==> config.mk <==
export PLATFORM = asap7
export DESIGN_NAME = inst_loader_flat
export DESIGN_NICKNAME = d
export VERILOG_FILES = /design/src/rtl/inst_loader_if.sv /design/src/rtl/inst_loader.sv /design/src/flat_wrapper.sv
export SDC_FILE = /design/constraint.sdc
export NUM_CORES = 1
export LEC_CHECK = 0
export ABC_CLOCK_PERIOD_IN_PS = 360
export BUFFER_PORTS_ARGS = -buffer_cell BUFx4_ASAP7_75t_R
export CAP_MARGIN = 10
export CORE_UTILIZATION = 62
export CORNER = BC
export DETAILED_ROUTE_END_ITERATION = 12
export MAX_ROUTING_LAYER = M5
export PLACE_DENSITY = 0.88
export SLEW_MARGIN = 20
export SYNTH_ARGS = -nofsm -noshare
export SYNTH_HDL_FRONTEND = slang
export SYNTH_SLANG_ARGS = --single-unit
==> constraint.sdc <==
# times in ps, capacitances in fF
create_clock -name clk -period 360 [get_ports clk]
set_input_delay 72 -clock clk [delete_from_list [all_inputs] [get_ports clk]]
set_output_delay 72 -clock clk [all_outputs]
set_load 1 [all_outputs]
==> src/rtl/inst_loader_if.sv <==
// Host-side bundle for the instruction loader: control, byte stream and the
// Chip instruction-memory write port.
interface inst_loader_if #(
    parameter int AW = 7
);
    logic          start;
    logic [7:0]    word_count;
    logic          abort;
    logic          s_valid;
    logic [7:0]    s_data;
    logic          s_ready;
    logic          IWEN;
    logic [AW-1:0] I_Addr;
    logic [31:0]   wInst;
    logic          busy;
    logic          done;
    logic          err;

    modport master (
        output start, word_count, abort, s_valid, s_data,
        input  s_ready, IWEN, I_Addr, wInst, busy, done, err
    );

    modport slave (
        input  start, word_count, abort, s_valid, s_data,
        output s_ready, IWEN, I_Addr, wInst, busy, done, err
    );
endinterface

==> src/rtl/inst_loader.sv <==
// Packs a byte stream into 32-bit words and writes them to Chip's instruction
// memory from address 0, holding IWEN high for the whole load.
module inst_loader #(
    parameter int DEPTH        = 128,
    parameter int AW           = $clog2(DEPTH),
    parameter int DRAIN_CYCLES = 2
) (
    input  logic         clk,
    input  logic         rst,
    inst_loader_if.slave bus
);
    localparam int DW = (DRAIN_CYCLES > 1) ? $clog2(DRAIN_CYCLES) : 1;

    typedef enum logic [1:0] {IDLE, LOAD, WRITE, DRAIN} state_t;

    state_t        state;
    logic [1:0]    rst_sync;
    logic          rst_n_i;
    logic [AW:0]   cnt;
    logic [AW:0]   wcnt;
    logic [1:0]    bcnt;
    logic [31:0]   pack;
    logic [DW-1:0] dcnt;
    logic          aborted;
    logic          s_ready_q;
    logic          iwen_q;
    logic [AW-1:0] addr_q;
    logic [31:0]   inst_q;
    logic          busy_q;
    logic          done_q;
    logic          err_q;
    logic          legal;

    // Asynchronous assert, synchronous release.
    always_ff @(posedge clk or negedge rst) begin
        if (!rst) rst_sync <= 2'b00;
        else      rst_sync <= {rst_sync[0], 1'b1};
    end
    assign rst_n_i = rst_sync[1];

    assign legal = (bus.word_count != 8'd0) && (int'(bus.word_count) <= DEPTH);

    always_ff @(posedge clk or negedge rst_n_i) begin
        if (!rst_n_i) begin
            state     <= IDLE;
            cnt       <= '0;
            wcnt      <= '0;
            bcnt      <= '0;
            pack      <= '0;
            dcnt      <= '0;
            aborted   <= 1'b0;
            s_ready_q <= 1'b0;
            iwen_q    <= 1'b0;
            addr_q    <= '0;
            inst_q    <= '0;
            busy_q    <= 1'b0;
            done_q    <= 1'b0;
            err_q     <= 1'b0;
        end else begin
            done_q <= 1'b0;
            err_q  <= 1'b0;
            case (state)
                IDLE: begin
                    if (bus.start) begin
                        if (legal) begin
                            state     <= LOAD;
                            cnt       <= (AW+1)'(bus.word_count);
                            wcnt      <= '0;
                            bcnt      <= '0;
                            pack      <= '0;
                            aborted   <= 1'b0;
                            iwen_q    <= 1'b1;
                            addr_q    <= '0;
                            inst_q    <= '0;
                            s_ready_q <= 1'b1;
                            busy_q    <= 1'b1;
                        end else begin
                            err_q <= 1'b1;
                        end
                    end
                end
                LOAD: begin
                    if (bus.abort) begin
                        pack      <= '0;
                        bcnt      <= '0;
                        aborted   <= 1'b1;
                        s_ready_q <= 1'b0;
                        dcnt      <= '0;
                        state     <= DRAIN;
                    end else if (bus.s_valid && s_ready_q) begin
                        // First byte ends up in the top lane after four shifts.
                        pack <= {pack[23:0], bus.s_data};
                        bcnt <= bcnt + 2'd1;
                        if (bcnt == 2'd3) begin
                            // Address and data move on the same edge so Chip only sees valid pairs.
                            inst_q    <= {pack[23:0], bus.s_data};
                            addr_q    <= wcnt[AW-1:0];
                            wcnt      <= wcnt + 1'b1;
                            pack      <= '0;
                            s_ready_q <= 1'b0;
                            state     <= WRITE;
                        end
                    end
                end
                WRITE: begin
                    if (bus.abort || (wcnt == cnt)) begin
                        aborted <= aborted | bus.abort;
                        dcnt    <= '0;
                        state   <= DRAIN;
                    end else begin
                        s_ready_q <= 1'b1;
                        state     <= LOAD;
                    end
                end
                DRAIN: begin
                    if (dcnt == DW'(DRAIN_CYCLES - 1)) begin
                        iwen_q <= 1'b0;
                        busy_q <= 1'b0;
                        done_q <= 1'b1;
                        err_q  <= aborted;
                        state  <= IDLE;
                    end else begin
                        dcnt <= dcnt + 1'b1;
                    end
                end
                default: state <= IDLE;
            endcase
        end
    end

    assign bus.s_ready = s_ready_q;
    assign bus.IWEN    = iwen_q;
    assign bus.I_Addr  = addr_q;
    assign bus.wInst   = inst_q;
    assign bus.busy    = busy_q;
    assign bus.done    = done_q;
    assign bus.err     = err_q;
endmodule
==> src/flat_wrapper.sv <==
// flat-port wrapper written by rule: the top's interface ports become plain ports
module inst_loader_flat 
#(
    parameter int DEPTH        = 128,
    parameter int AW           = $clog2(DEPTH),
    parameter int DRAIN_CYCLES = 2
)
  (clk, rst, bus_start, bus_word_count, bus_abort, bus_s_valid, bus_s_data, bus_s_ready, bus_IWEN, bus_I_Addr, bus_wInst, bus_busy, bus_done, bus_err);
  inst_loader_if #(.AW(AW)) bus_i ();
  input  logic clk;
  input  logic rst;
  input wire logic [$bits(bus_i.start)-1:0] bus_start;
  input wire logic [$bits(bus_i.word_count)-1:0] bus_word_count;
  input wire logic [$bits(bus_i.abort)-1:0] bus_abort;
  input wire logic [$bits(bus_i.s_valid)-1:0] bus_s_valid;
  input wire logic [$bits(bus_i.s_data)-1:0] bus_s_data;
  output wire logic [$bits(bus_i.s_ready)-1:0] bus_s_ready;
  output wire logic [$bits(bus_i.IWEN)-1:0] bus_IWEN;
  output wire logic [$bits(bus_i.I_Addr)-1:0] bus_I_Addr;
  output wire logic [$bits(bus_i.wInst)-1:0] bus_wInst;
  output wire logic [$bits(bus_i.busy)-1:0] bus_busy;
  output wire logic [$bits(bus_i.done)-1:0] bus_done;
  output wire logic [$bits(bus_i.err)-1:0] bus_err;
  assign bus_i.start = bus_start;
  assign bus_i.word_count = bus_word_count;
  assign bus_i.abort = bus_abort;
  assign bus_i.s_valid = bus_s_valid;
  assign bus_i.s_data = bus_s_data;
  assign bus_s_ready = bus_i.s_ready;
  assign bus_IWEN = bus_i.IWEN;
  assign bus_I_Addr = bus_i.I_Addr;
  assign bus_wInst = bus_i.wInst;
  assign bus_busy = bus_i.busy;
  assign bus_done = bus_i.done;
  assign bus_err = bus_i.err;
  inst_loader #(.DEPTH(DEPTH), .AW(AW), .DRAIN_CYCLES(DRAIN_CYCLES)) u_core (.clk(clk), .rst(rst), .bus(bus_i));
endmodule
# == Word level (Yosys, flattened, before mapping) ==
# Cells that the tools add are included.
# word_totals
register_bits,91
inputBits,21
output_inout_bits,44
word_cells,111
# classes
n_addsub,3
magnitude_cmp,1
eq_ne,16
mux,59
bitwise_logic,1
reduce_logical,17
# ops
cell,n
$mux 32,5
$mux 24,3
$pmux 32 s2,1
$pmux 24 s2,1
$mux 8,5
$mux 7,5
$mux 2,11
$mux 1,19
$pmux 8 s2,1
$pmux 7 s2,1
$reduce_and 6->1,2
$ne 2x1->1 const B,5
$reduce_and 5->1,2
$pmux 1 s3,3
$add 8x1->8 const B,1
$eq 8x8->1,1
$le 8x8->1 const B,1
$ne 2x2->1 const B,4
$pmux 2 s4,1
$reduce_and 4->1,2
$reduce_bool 8->1,1
$eq 2x2->1 const B,3
$ne 3x2->1 const B,2
$reduce_and 3->1,2
other kinds (11),15

# == Longest topological paths before layout ==
# Gate-level depths: netlist of run 1.
# logic_depth
word_depth,5
ltp_mapped,8
mapped_depth_nobuf,5

# == Least setup slack after synthesis of run 1 ==
# OpenSTA, ideal clock, no wires.
# synth_path
kind,input to register
start,input port bus_word_count[5]
end,register u_core.inst_q[19] (netlist: u_core.bus.wInst[19])
setup_time_ps,15.7
arrival_ps,222.5
t_required_ps,344.3
setup_slack_ps,121.9
path_stages,8
n_path_buf,3
cell_sequence,OR4x1 -> OR3x2 -> AND4x1 -> BUFx6f -> OR2x2 -> BUFx6f -> BUFx12f -> OAI22x1
# synth_via
elab_chain_cells,4
elab_cells_between_ends,5
classes_between,order compare (1); eq/ne (1); reduce/logical (3)
# synth_lines
element,line,rtl
from (decl),flat_wrapper.sv:13,input wire logic [$bits(bus_i.word_count)-1:0] bus_word_count;
$le 8x8->1 / $reduce_bool 8->1 (equally long branches),inst_loader.sv:41,assign legal = (bus.word_count != 8'd0) && (int'(bus.word_count) <= DEPTH);
$logic_and 1x1->1 (*),inst_loader.sv:41,
$ne 2x1->1 (no line) (*),-,
$reduce_and 6->1 (no line) (*),-,
to (signal assigned),inst_loader.sv:96,"inst_q <= {pack[23:0], bus.s_data};"
to (decl),inst_loader.sv:28,logic [31:0] inst_q;
# Mark *: on every way between the ends. The rest lies on a longest branch, timed or not.
# A chain may end at the register's enable or synchronous reset.

# == Final worst setup path of run 1 ==
# layout_path
start,register u_core.state[1]
end,register u_core.inst_q[23] (netlist: u_core.bus.wInst[23])
# layout_via
elab_chain_cells,3
elab_cells_between_ends,10
classes_between,eq/ne (6); mux (1); reduce/logical (3)
# layout_lines
element,line,rtl
from (decl),inst_loader.sv:16,state_t state;
from (signal assigned),inst_loader.sv:45,state <= IDLE;
from (signal assigned),inst_loader.sv:66,state <= LOAD;
from (signal assigned),inst_loader.sv:89,state <= DRAIN;
$eq 2x1->1 / $logic_not 2->1 (equally long branches),inst_loader.sv:62,case (state)
$ne 2x1->1 (no line) (tied with other cells),-,
$reduce_and 6->1 (no line),-,
# Several ways; a longest one is shown, not always the timed one.

==> summary by stage, run 1 <==
Timing
The highest achievable clock rate is 3.701 GHz. The relative max-transition margin is 0.4653. Setup repair after global routing left no endpoint under its margin.

On the final layout, the worst hold slack is 13.85 ps. The count of pins over their slew limit is 0. In the finished design, the share of the clock period the worst path needs comes to 0.7505. The final count of hold timing violations came to 0. Between clock sinks in the finished design, the worst skew comes to 5.061 ps.

The minimum setup slack in the final design is 89.82 ps. The slew of the pin with the lowest slew margin is 171.1 ps. In the final timing run, aggregate negative setup slack is 0 ps. The final setup violation count is 0. The clock period minus final worst setup slack is 270.2 ps.

Finish
The area growth from synthesis to layout is 20.65%. The antenna diode count is 0. The area taken by multi-input logic gates is 21.39 sq um. The share of layout cells above drive strength 1 is 0.2596.

The filler cells instantiated in the layout total 450. Summing all flip-flop and latch instances after layout gives 34.50 sq um. The count of nets after finishing is 536. The finished layout holds 592 standard cells, fillers aside. The final design instance area without fill is 73.69 sq um.

Setup path
The required time of the critical path is 394 ps. The signal on the critical path passes through INVx1, OR3x1, OR2x2, BUFx3, OAI22x1. The biggest cell delay along the critical path is 73 ps. The type of the worst setup path is reg -> reg. The critical path startpoint category is a flip-flop. Tracing the worst setup path back leads to its startpoint at u_core.state[1].

The count of buffering cells on the critical path with inverters included is 2. The capturing element type of the critical path is a flip-flop. The kind of cell with the highest combined delay along the critical path is simple AND/OR/NAND/NOR gates. Of all nets on the critical path, the largest fanout is 13. The worst register-to-register path begins at u_core.state[1].

The signal arrival time at the worst endpoint is 304 ps. On the critical path, the stage with the largest delay is an instance of DFFASRHQNx1_ASAP7_75t_R.

Logic synthesis
DFFASRHQNx1_ASAP7_75t_R is the most common cell in the netlist. The top-area cell type share of the netlist area is 0.5648. After synthesis, the mean cell area works out to 0.1660 sq um. The number of storage elements in the synthesis netlist is 91. The sequential fraction of the synthesis area is 0.5648. DFFASRHQNx1_ASAP7_75t_R takes more of the synthesized area than any other cell. The commonest cells after synthesis are DFFASRHQNx1_ASAP7_75t_R (91), INVx1_ASAP7_75t_R (63), AO21x1_ASAP7_75t_R (22).

After synthesis the cells add up to 61.08 sq um. The number of synthesis warnings is 1. The share of synthesized registers carrying an async set or reset is 1.000. The gate count after technology mapping is 368. The number of distinct library cells after synthesis is 35. The most used flip-flop cell after synthesis is DFFASRHQNx1_ASAP7_75t_R. By area the synthesized netlist is led by DFFASRHQNx1_ASAP7_75t_R (56%), OAI22x1_ASAP7_75t_R (5.0%), INVx1_ASAP7_75t_R (4.5%).

Global route
The first-pass GRT wire length is 1802 microns. Entering global routing, the biggest net connects 50 pins. The sum of overflow across all layers after global routing is 0. The total global-route track usage is 0.1287. The number of global-route vias before repair is 3749.

Drt
The via total after detailed routing is 4000. The post-detailed-route wirelength per cell is 1.816 microns. The final layout contains routed wiring with a total length of 1075 microns. The DRC marker count from the first detailed-route iteration is 102. The number of vias per cell is 6.757. The remaining routing DRC violations is 0. Detailed routing placed a total of 130 microns of wire on M4.

The count of nets left with antenna violations once routing finished came out at 0. Summed over all nets, wire length on M3 after detailed routing comes to 536 microns. The pre-antenna-repair detailed-routing pass consisted of 4 iterations. The post-route M2 wirelength is 370 microns.

Pwr
In this run the static leakage power is 31.15 nW. For this design the ratio of total power to cell area is 21360 mW/mm^2. The worst ir drop on vdd is 7465 uV.

Floorplanning
The die is 11.93 microns tall. The die covers 142.2 sq um. The boundary pin count is 65. The width of the die is 11.93 microns. The initialized floorplan defines 36 standard-cell rows. The initial core utilization is 0.6359. The floorplan step defined a core boundary enclosing 96.05 sq um.

Clocking
At the later pin of the worst-skew pair, clock insertion delay measures 49 ps. Counting the buffers created by CTS gives 9. The number of clock sinks is 91. The level count of the clock H-tree is 3. Buffers added to address setup during post-CTS repair amount to 0.

For this design, the CTS-stage hold fixing added 0 buffers. The TritonCTS clock tree is done. The post-cts repair resize count is 0. CTS placed an instance of BUFx2_ASAP7_75t_R at the clock tree root. The clock-pin slew on the worst setup and hold paths is 32 ps. The maximum clock insertion buffer count is 2.

Place
The area of placed instances is 71.88 sq um. The number of port buffers is 64. The final weighted congestion of routability-driven global placement is 0.5686. Summed over all nets, the half-perimeter wirelength after detailed placement is 764.9 microns. In this run, placement finished with an instance count of 576.

The placement-stage worst setup slack is 64.04 ps.

Flow run
The number of max-cap violations is 0.

Run status
The run finished with clean final reports.

Worst hold path
In this run the worst hold path is classified as in -> async.
[where the power goes]
group / total [mW] / switching (mW) / internal (mW)
registers: 0.709 / 0.157 / 0.551
clock network: 0.218 / 0.131 / 0.0863
logic: 0.648 / 0.288 / 0.360
total: 1.57 / 0.577 / 0.997
[sequential cells by signal, indices dropped and copies added (netlist names)]
register / flops
u_core.bus.s_ready: 1
u_core.bcnt: 2
u_core.rst_sync: 2
u_core.bus.done: 1
u_core.cnt: 8
u_core.dcnt: 1
u_core.aborted: 1
u_core.wcnt: 8
u_core.bus.I_Addr: 7
u_core.pack: 24
u_core.bus.wInst: 32
u_core.bus.IWEN: 1
u_core.bus.err: 1
u_core.state: 2
[stage by stage]
stage | total power, mW | utilization
final | 1.574 | 0.7672
after global routing | 1.627 | 0.7672
after CTS | 1.574 | 0.7672
after detailed placement | 1.360 | 0.7483
after global placement | 1.348 | 0.7483
after floorplan | 1.208 | -
[layout by cell type, fill, tap and decap left out]
cell	count
OR5x1_ASAP7_75t_R	2
AND4x1_ASAP7_75t_R	12
BUFx3_ASAP7_75t_R	4
NAND2x1_ASAP7_75t_R	6
INVx3_ASAP7_75t_R	3
INVx1_ASAP7_75t_R	62
AND2x2_ASAP7_75t_R	5
AND5x1_ASAP7_75t_R	1
OAI22x1_ASAP7_75t_R	21
AO32x1_ASAP7_75t_R	1
BUFx4_ASAP7_75t_R	64
OR4x1_ASAP7_75t_R	8
OAI21x1_ASAP7_75t_R	5
NOR2x2_ASAP7_75t_R	1
AO22x1_ASAP7_75t_R	17
DFFASRHQNx1_ASAP7_75t_R	91
AO21x1_ASAP7_75t_R	22
AOI221x1_ASAP7_75t_R	1
OA211x2_ASAP7_75t_R	18
OR2x2_ASAP7_75t_R	5
AOI21x1_ASAP7_75t_R	18
OR3x2_ASAP7_75t_R	1
OR3x1_ASAP7_75t_R	6
TIEHIx1_ASAP7_75t_R	92
BUFx12_ASAP7_75t_R	1
NAND2x2_ASAP7_75t_R	1
CKINVDCx5p33_ASAP7_75t_R	1
AO21x2_ASAP7_75t_R	1
XOR2x2_ASAP7_75t_R	12
OA21x2_ASAP7_75t_R	3
NOR3x1_ASAP7_75t_R	1
NOR2x1_ASAP7_75t_R	12
BUFx2_ASAP7_75t_R	9
BUFx8_ASAP7_75t_R	2
INVx2_ASAP7_75t_R	1
BUFx6f_ASAP7_75t_R	1
INVx5_ASAP7_75t_R	1
AND3x1_ASAP7_75t_R	6
AO221x1_ASAP7_75t_R	1
OA22x2_ASAP7_75t_R	1
[layer usage]
layer  vias up  part of all wire  global-route usage
M4          43              0.12             0.02313
M3         317              0.50              0.1999
M5           0             0.034             0.02995
M6           0                 0                   -
M1        1455                 -                   -
M7           -                 0                   -
M2        2185              0.34              0.2322
[worst reg2reg max path, delay by kind of cell (launching register included)]
family / cells / stage delay [ps]
DFF: 1 / 73
AOI/OAI and AO/OA: 1 / 21
and+or+nand+nor: 2 / 92
buffers and inverters: 2 / 71
[final timing paths]
check / end / cells after the start / slack (ps)
max reg2reg: u_core.bus.wInst[23] / 5 / 90
min reg2reg: u_core.rst_sync[1] / 1 / 33
min: u_core.rst_sync[0] / 1 / 14
max: u_core.bus.wInst[23] / 5 / 90
max in group asynchronous: u_core.pack[12] / 2 / 207
min in group clk: u_core.rst_sync[1] / 1 / 33
[kinds of logic (layout without fill, tap and decap cells)]
group                     count (synthesis)  count (layout)  synth area share
and+or+nand+nor                          67              67            0.1055
buffers and inverters                    88             149           0.08427
DFF                                      91              91            0.5648
xor gates and xnor gates                 12              12           0.03151
AOI/OAI and AO/OA                       109             109            0.2132
other                                     1              92         0.0007162
[final cells by class]
| type | count | area share |
|---|---|---|
| inverter | 64 | 0.03858 |
| clock inverter | 4 | 0.007717 |
| clock buffer | 12 | 0.01682 |
| sequential | 91 | 0.4681 |
| tie | 92 | 0.05461 |
| timing repair buffer | 69 | 0.09537 |
| multi-input combinational | 188 | 0.2903 |
| tap | 72 | 0.02849 |
No activity file was read; power rests on OpenSTA's default activity.
==> run 2: changes to the inputs <==
--- a/config.mk
+++ b/config.mk
@@ -5,14 +5,14 @@
 export SDC_FILE = /design/constraint.sdc
 export NUM_CORES = 1
 export LEC_CHECK = 0
-export ABC_CLOCK_PERIOD_IN_PS = 360
+export ABC_CLOCK_PERIOD_IN_PS = 225
 export BUFFER_PORTS_ARGS = -buffer_cell BUFx4_ASAP7_75t_R
 export CAP_MARGIN = 10
-export CORE_UTILIZATION = 62
+export CORE_UTILIZATION = 52
 export CORNER = BC
 export DETAILED_ROUTE_END_ITERATION = 12
 export MAX_ROUTING_LAYER = M5
-export PLACE_DENSITY = 0.88
+export PLACE_DENSITY = 0.8
 export SLEW_MARGIN = 20
 export SYNTH_ARGS = -nofsm -noshare
 export SYNTH_HDL_FRONTEND = slang
==> constraint.sdc (replaced) <==
# times in ps, capacitances in fF
create_clock -name clk -period 225 [get_ports clk]
set_input_delay 45 -clock clk [delete_from_list [all_inputs] [get_ports clk]]
set_output_delay 45 -clock clk [all_outputs]
set_load 1 [all_outputs]
==> run 2 against run 1 <==
- non-clock buffer count is 19 higher
- cell count is 4.2% higher
- register-to-register slack worse by 82 ps
- first-iteration DRC count is 25% lower
- critical path depth is 1 lower
- largest power group is now combinational logic
==> summary by stage, run 2 (synthesis results as in run 1) <==
Clocking
The clock-pin slew on the worst setup and hold paths came to 20 ps (-12 ps). The buffers inserted during post-CTS setup optimization is 0 (unchanged). The post-cts repair resize count came to 0 (unchanged). TritonCTS built the clock tree. The cts-stage hold buffer count is 2 (+2). The latest clock arrival within the worst-skew pair was 49 ps (about the same).

The maximum clock insertion buffer count came to 2 (unchanged). The clock buffer count from CTS is 9 (unchanged). The level count of the clock H-tree is 3 (unchanged). The root buffer selected by CTS is BUFx4_ASAP7_75t_R. The number of clock sinks is 91 (unchanged).

Global route
The sum of overflow across all layers after global routing was 0 (unchanged). The total global-route track usage came to 0.1102 (-0.01846). The number of global-route vias before repair is 3724 (-0.67%). The maximum number of pins on one net before global-route repair is 35 (-30%). The first-pass GRT wire length was 1801 microns (about the same).

Drt
The DRC marker count from the first detailed-route iteration is 77 (-25%). The post-detailed-route wirelength per cell is 1.762 microns (-3.0%). The number of vias per cell was 6.499 (-3.8%).

The number of iterations in the first detailed-routing pass is 4 (unchanged). The detailed-route wire length was 1087 microns (+1.1%). The post-route antenna net violation count is 0 (unchanged).

The remaining routing DRC violations is 0 (unchanged). The routed length on M3 is 540 microns (+0.75%). The via total after detailed routing is 4010 (+0.25%). The post-route M2 wirelength is 416 microns (+12%). The sum of M4 wire segment lengths after detailed routing was 100 microns (-23%).

Timing
The final count of hold timing violations is 0 (unchanged). Setup repair after global routing left no endpoint under its margin. The clock tree skew after final layout is 3.843 ps (-1.217 ps).

The slew of the pin with the lowest slew margin is 113.2 ps (-57.92 ps). The worst hold slack across all endpoints is 12.43 ps (-1.420 ps). The count of pins over their slew limit was 0 (unchanged). The final setup violation count was 0 (unchanged). The highest achievable clock rate is 4.604 GHz (+24%). The clock period minus final worst setup slack is 217.2 ps (-52.98 ps).

The sum of negative setup slack came to 0 ps (unchanged). The fraction of the cycle the final worst path needs is 0.9653 (+0.2148). The relative max-transition margin is 0.6464 (+0.1810).

Finish
The commonest non-fill, non-tap cell in the layout is TIEHIx1_ASAP7_75t_R. The antenna diode count is 0 (unchanged). In the layout the commonest cells are TIEHIx1_ASAP7_75t_R (92), DFFASRHQNx1_ASAP7_75t_R (91), BUFx4_ASAP7_75t_R (73).

The post-route core utilization came to 0.6671 (-0.1001). The final design instance area without fill is 75.86 sq um (+2.9%). The flip-flop count of the largest register, all copies and words added is 32 (unchanged).

The count of non-filler cells in the finished layout is 617 (+4.2%). The count of nets after finishing is 555 (+3.5%). The share of layout cells above drive strength 1 is 0.2857 (+0.02610). The signed area change from the synthesized netlist to the final layout is 24.21%.

Flow run
The number of max-cap violations is 0 (unchanged).

Setup path
The capturing element type of the critical path is a flip-flop. The highest net fanout along the worst path came to 16 (+3). In this run the critical register-to-register path is launched from u_core.state[0]. The critical path capture point is u_core.pack[20].

The signal arrival time at the worst endpoint was 251 ps (-54 ps). The critical path starts at u_core.state[0]. The slack of the worst reg-to-reg path was 8 ps (-82 ps). The required time of the critical path is 259 ps (-136 ps). The worst-case reg-to-reg path depth came to 4 (-1). The type of the worst setup path is reg -> reg. The worst setup path is launched from a flip-flop. The end of the worst register-to-register path is u_core.pack[20].

Place
The number of cells after detailed placement came to 599 (+4.0%). The area of placed instances was 73.95 sq um (+2.9%). The final weighted congestion of routability-driven global placement is 0.5713 (+0.47%). The number of port buffers is 64 (unchanged). The HPWL after detailed placement is 812.5 microns (+6.2%).

Pwr
The areal power density over the cells is 34330 mW/mm^2 (+61%). The worst ir drop on vdd is 13470 uV (+80%). The leakage power is 33.73 nW (+8.3%).

Floorplanning
The initial core utilization is 0.5371 (-0.09880). The standard cell core area is 113.7 sq um (+18%). The area of the die came to 164.8 sq um (+16%). The boundary pin count is 65 (unchanged). The vertical extent of the die came to 12.84 microns (+7.6%). The width of the die came to 12.84 microns (+7.6%). The number of placement rows is 39 (+8.3%).

Run status
The flow ran to the end, and the final reports show no timing, DRC or antenna violations.

Worst hold path
The tightest min-delay check is of the in -> async type.
==> run 2: cell types whose count changed in the layout (fill, tap and decap cells not counted), sizes merged <==
| cell | previous run | this run |
|---|---|---|
| CKINVDC | 1 | 0 |
| BUF | 81 | 101 |
==> run 2: final cells by class <==
type / instances / area (sq um)
Clock buffer: 13 / 1.516
Clock inverter: 3 / 0.2479
Fill cell: 541 / 37.86
Inverter: 64 / 2.843
Multi-Input combinational cell: 188 / 21.39
Sequential cell: 91 / 34.50
Tap cell: 78 / 2.274
Tie cell: 92 / 4.024
Timing Repair Buffer: 88 / 9.069
==> run 2: where the power goes <==
group | internal (mW) | total, mW | switching [mW] | leakage (nW)
clock network | 0.169 | 0.372 | 0.203 | 1.36
registers | 0.883 | 1.10 | 0.219 | 9.88
logic | 0.626 | 1.13 | 0.505 | 22.5
==> run 2: per-stage QoR <==
| stage | total power, mW | setup slack (ps) |
|---|---|---|
| detailed placement | 2.247 | 2.239 |
| global placement | 2.225 | 4.113 |
| floorplan | 1.933 | 13.87 |
| finish | 2.605 | 7.798 |
| CTS | 2.611 | 13.00 |
| global route | 2.694 | 5.212 |
==> run 2: worst min-delay path by stage <==
| stage | endpoint | slack [ps] | cells after the start |
|---|---|---|---|
| floorplan | u_core.rst_sync[0] | 28 | 0 |
| global placement | u_core.rst_sync[1] | 31 | 1 |
| detailed placement | u_core.rst_sync[1] | 32 | 1 |
| CTS | u_core.rst_sync[0] | 12 | 3 |
| global route | u_core.rst_sync[0] | 10 | 3 |
| finish | u_core.rst_sync[0] | 12 | 3 |
==> run 2: worst max-delay path, cell delays in order (launching register included) <==
cell	delay [ps]
DFFASRHQNx1_ASAP7_75t_R	54
OR3x1_ASAP7_75t_R	48
AO21x1_ASAP7_75t_R	47
OA211x2_ASAP7_75t_R	38
AOI21x1_ASAP7_75t_R	11
==> run 2: layer usage <==
layer / up-vias / GRT usage / share of wire
M5: 0 / 0.02483 / 0.028
M6: 0 / - / 0
M2: 2225 / 0.2016 / 0.38
M1: 1493 / - / -
M7: - / - / 0
M3: 252 / 0.1651 / 0.50
M4: 40 / 0.02478 / 0.092
==> run 3: changes to the inputs <==
--- a/config.mk
+++ b/config.mk
@@ -13,6 +13,7 @@
 export DETAILED_ROUTE_END_ITERATION = 12
 export MAX_ROUTING_LAYER = M5
 export PLACE_DENSITY = 0.8
+export SETUP_SLACK_MARGIN = 10.0
 export SLEW_MARGIN = 20
 export SYNTH_ARGS = -nofsm -noshare
 export SYNTH_HDL_FRONTEND = slang
==> run 3 against run 2 <==
- routed wire length is the same
- power is essentially flat
- clock power is essentially flat
- first-iteration DRC count grew 3.9%
- final area is essentially flat
- critical endpoint is now u_core.bus.wInst[20]
- global-route usage is the same
==> summary by stage, run 3 (synthesis results as in run 1) <==
Pwr
The switching share of power was 0.3556 (about the same). The final total power came to 2.605 mW (about the same). The relative contribution of combinational cells to total power is 0.434 (about the same).

The areal power density over the cells came to 34330 mW/mm^2 (about the same). The fraction of power consumed by the clock network came to 0.143 (about the same). The leakage power is 33.76 nW (about the same).

The worst ir drop on vdd is 13470 uV (about the same). The switching component of the power is 926.3 uW (about the same). The internal power of the cells was 1.679 mW (about the same). The part of the power in registers was 0.423 (about the same).

Setup path
The type of the worst setup path is reg -> reg. The worst-case reg-to-reg path depth came to 6 (+2). STA classifies the critical path endpoint as a flip-flop. The critical path starts at u_core.state[1]. The required time of the critical path was 259 ps (about the same).

The slack of the worst reg-to-reg path is 17 ps (+9 ps). The signal arrival time at the worst endpoint was 242 ps (-9 ps). The highest net fanout along the worst path came to 13 (-3). In this run the worst setup path terminates at u_core.bus.wInst[20]. The endpoint identified for the worst register-to-register timing path is u_core.bus.wInst[20].

The startpoint of the worst register-to-register path is u_core.state[1]. The worst setup path is launched from a flip-flop.

Floorplanning
The number of placement rows is 39 (unchanged). The width of the die is 12.84 microns (unchanged). The boundary pin count is 65 (unchanged). The initial core utilization is 0.5371 (unchanged). The standard cell core area is 113.7 sq um (unchanged). The vertical extent of the die is 12.84 microns (unchanged). The area of the die is 164.8 sq um (unchanged).

Timing
The clock period minus final worst setup slack came to 207.9 ps (-9.299 ps). The slew of the pin with the lowest slew margin came to 113.2 ps (-0.004730 ps). The final count of hold timing violations is 0 (unchanged). The highest achievable clock rate is 4.810 GHz (+4.5%). The clock tree skew after final layout is 3.843 ps (-0.0002900 ps). The count of pins over their slew limit is 0 (unchanged). Setup repair after global routing left no endpoint under its margin. The final setup violation count came to 0 (unchanged). The relative max-transition margin is 0.6464 (about the same). The fraction of the cycle the final worst path needs is 0.9240 (-0.04133).

The sum of negative setup slack is 0 ps (unchanged). The minimum setup slack in the final design is 17.10 ps (+9.299 ps).

Global route
The sum of overflow across all layers after global routing came to 0 (unchanged). The maximum number of pins on one net before global-route repair is 35 (unchanged). The first-pass GRT wire length is 1801 microns (unchanged). The total global-route track usage came to 0.1102 (unchanged).

The number of global-route vias before repair is 3724 (unchanged).

Place
The HPWL after detailed placement was 812.5 microns (unchanged). The placement-stage worst setup slack is 2.239 ps (unchanged). The number of port buffers was 64 (unchanged). The final weighted congestion of routability-driven global placement is 0.5713 (unchanged).

Finish
The antenna diode count is 0 (unchanged). The flip-flop count of the largest register, all copies and words added came to 32 (unchanged). In the layout the commonest cells are TIEHIx1_ASAP7_75t_R (92), DFFASRHQNx1_ASAP7_75t_R (91), BUFx4_ASAP7_75t_R (73). The commonest non-fill, non-tap cell in the layout is TIEHIx1_ASAP7_75t_R. The count of nets after finishing is 555 (unchanged).

The signed area change from the synthesized netlist to the final layout is 24.23% (about the same). The share of layout cells above drive strength 1 was 0.2876 (+0.001855).

Clocking
The tree is rooted in a BUFx4_ASAP7_75t_R. The maximum clock insertion buffer count is 2 (unchanged). TritonCTS built the clock tree. The level count of the clock H-tree is 3 (unchanged).

The buffers inserted during post-CTS setup optimization was 0 (unchanged). The clock-pin slew on the worst setup and hold paths was 20 ps (about the same). The number of clock sinks is 91 (unchanged).

The latest clock arrival within the worst-skew pair came to 49 ps (about the same). The clock buffer count from CTS came to 9 (unchanged).

Drt
The number of vias per cell is 6.499 (unchanged). The via total after detailed routing is 4010 (unchanged). The remaining routing DRC violations was 0 (unchanged). The number of iterations in the first detailed-routing pass is 4 (unchanged).

The post-route antenna net violation count was 0 (unchanged). The DRC marker count from the first detailed-route iteration was 80 (+3.9%). The detailed-route wire length is 1087 microns (unchanged).

The post-detailed-route wirelength per cell was 1.762 microns (unchanged).

Run status
The run finished with clean final reports.

Flow run
The number of max-cap violations is 0 (unchanged).

Worst hold path
The kind of path behind the tightest hold check is in -> async.
run 3: changes by cell type in the layout (fill, tap and decap cells not counted):
| cell | delta |
|---|---|
| AO21x2_ASAP7_75t_R | +1 |
| AO21x1_ASAP7_75t_R | -1 |
run 3: stage by stage:
| step | util | cells | cell area [sq um] | hold WS (ps) |
|---|---|---|---|---|
| 3_5_place_dp | 0.6503 | 599 | 73.95 | 32.31 |
| 5_1_grt | 0.6672 | 617 | 75.87 | 10.31 |
| 6_report | 0.6672 | 617 | 75.87 | 12.43 |
| 3_3_place_gp | 0.6503 | 599 | 73.95 | 31.48 |
| 2_1_floorplan | - | 459 | 65.06 | 28.10 |
| 4_1_cts | 0.6671 | 617 | 75.86 | 12.02 |
run 3: layout make-up:
type | instances | area [sq um]
Fill cell | 540 | 37.85
Sequential cell | 91 | 34.50
Multi-Input combinational cell | 188 | 21.40
Timing Repair Buffer | 88 | 9.069
Tie cell | 92 | 4.024
Inverter | 64 | 2.843
Tap cell | 78 | 2.274
Clock buffer | 13 | 1.516
Clock inverter | 3 | 0.2479
run 3: critical path, stage by stage (launching register included):
cell and delay, ps:
DFFASRHQNx1_ASAP7_75t_R 45, INVx1_ASAP7_75t_R 11, OR3x1_ASAP7_75t_R 36, NOR2x1_ASAP7_75t_R 35, OR2x2_ASAP7_75t_R 28, BUFx6f_ASAP7_75t_R 19
OAI22x1_ASAP7_75t_R 13
run 3: power groups by stage:
stage / sequential (mW) / clock, mW / combinational, mW
2_1_floorplan: 1.09 / 0 / 0.844
5_1_grt: 1.12 / 0.394 / 1.18
4_1_cts: 1.10 / 0.374 / 1.13
3_5_place_dp: 1.12 / 0 / 1.13
6_report: 1.10 / 0.372 / 1.13
3_3_place_gp: 1.11 / 0 / 1.11
run 3: metal layers:
layer | vias to the layer above | part of all wire | GRT usage | wire length (microns)
M2 | 2222 | 0.38 | 0.2016 | 414
M4 | 40 | 0.093 | 0.02478 | 101
M6 | 0 | 0 | - | 0
M1 | 1493 | - | - | -
M3 | 255 | 0.50 | 0.1651 | 540
M5 | 0 | 0.028 | 0.02483 | 30
M7 | - | 0 | - | 0
run 3: repair_timing:
action	in CTS	in global routing
endpoints found under the hold margin	2	0
hold buffers	2	0
setup endpoints to repair	0	13
resized for setup	0	1
run 3: how the worst min path moves through the flow:
stage	slack, ps	end
after floorplan	28	u_core.rst_sync[0]
final	12	u_core.rst_sync[0]
after global placement	31	u_core.rst_sync[1]
after global routing	10	u_core.rst_sync[0]
after detailed placement	32	u_core.rst_sync[1]
after CTS	12	u_core.rst_sync[0]
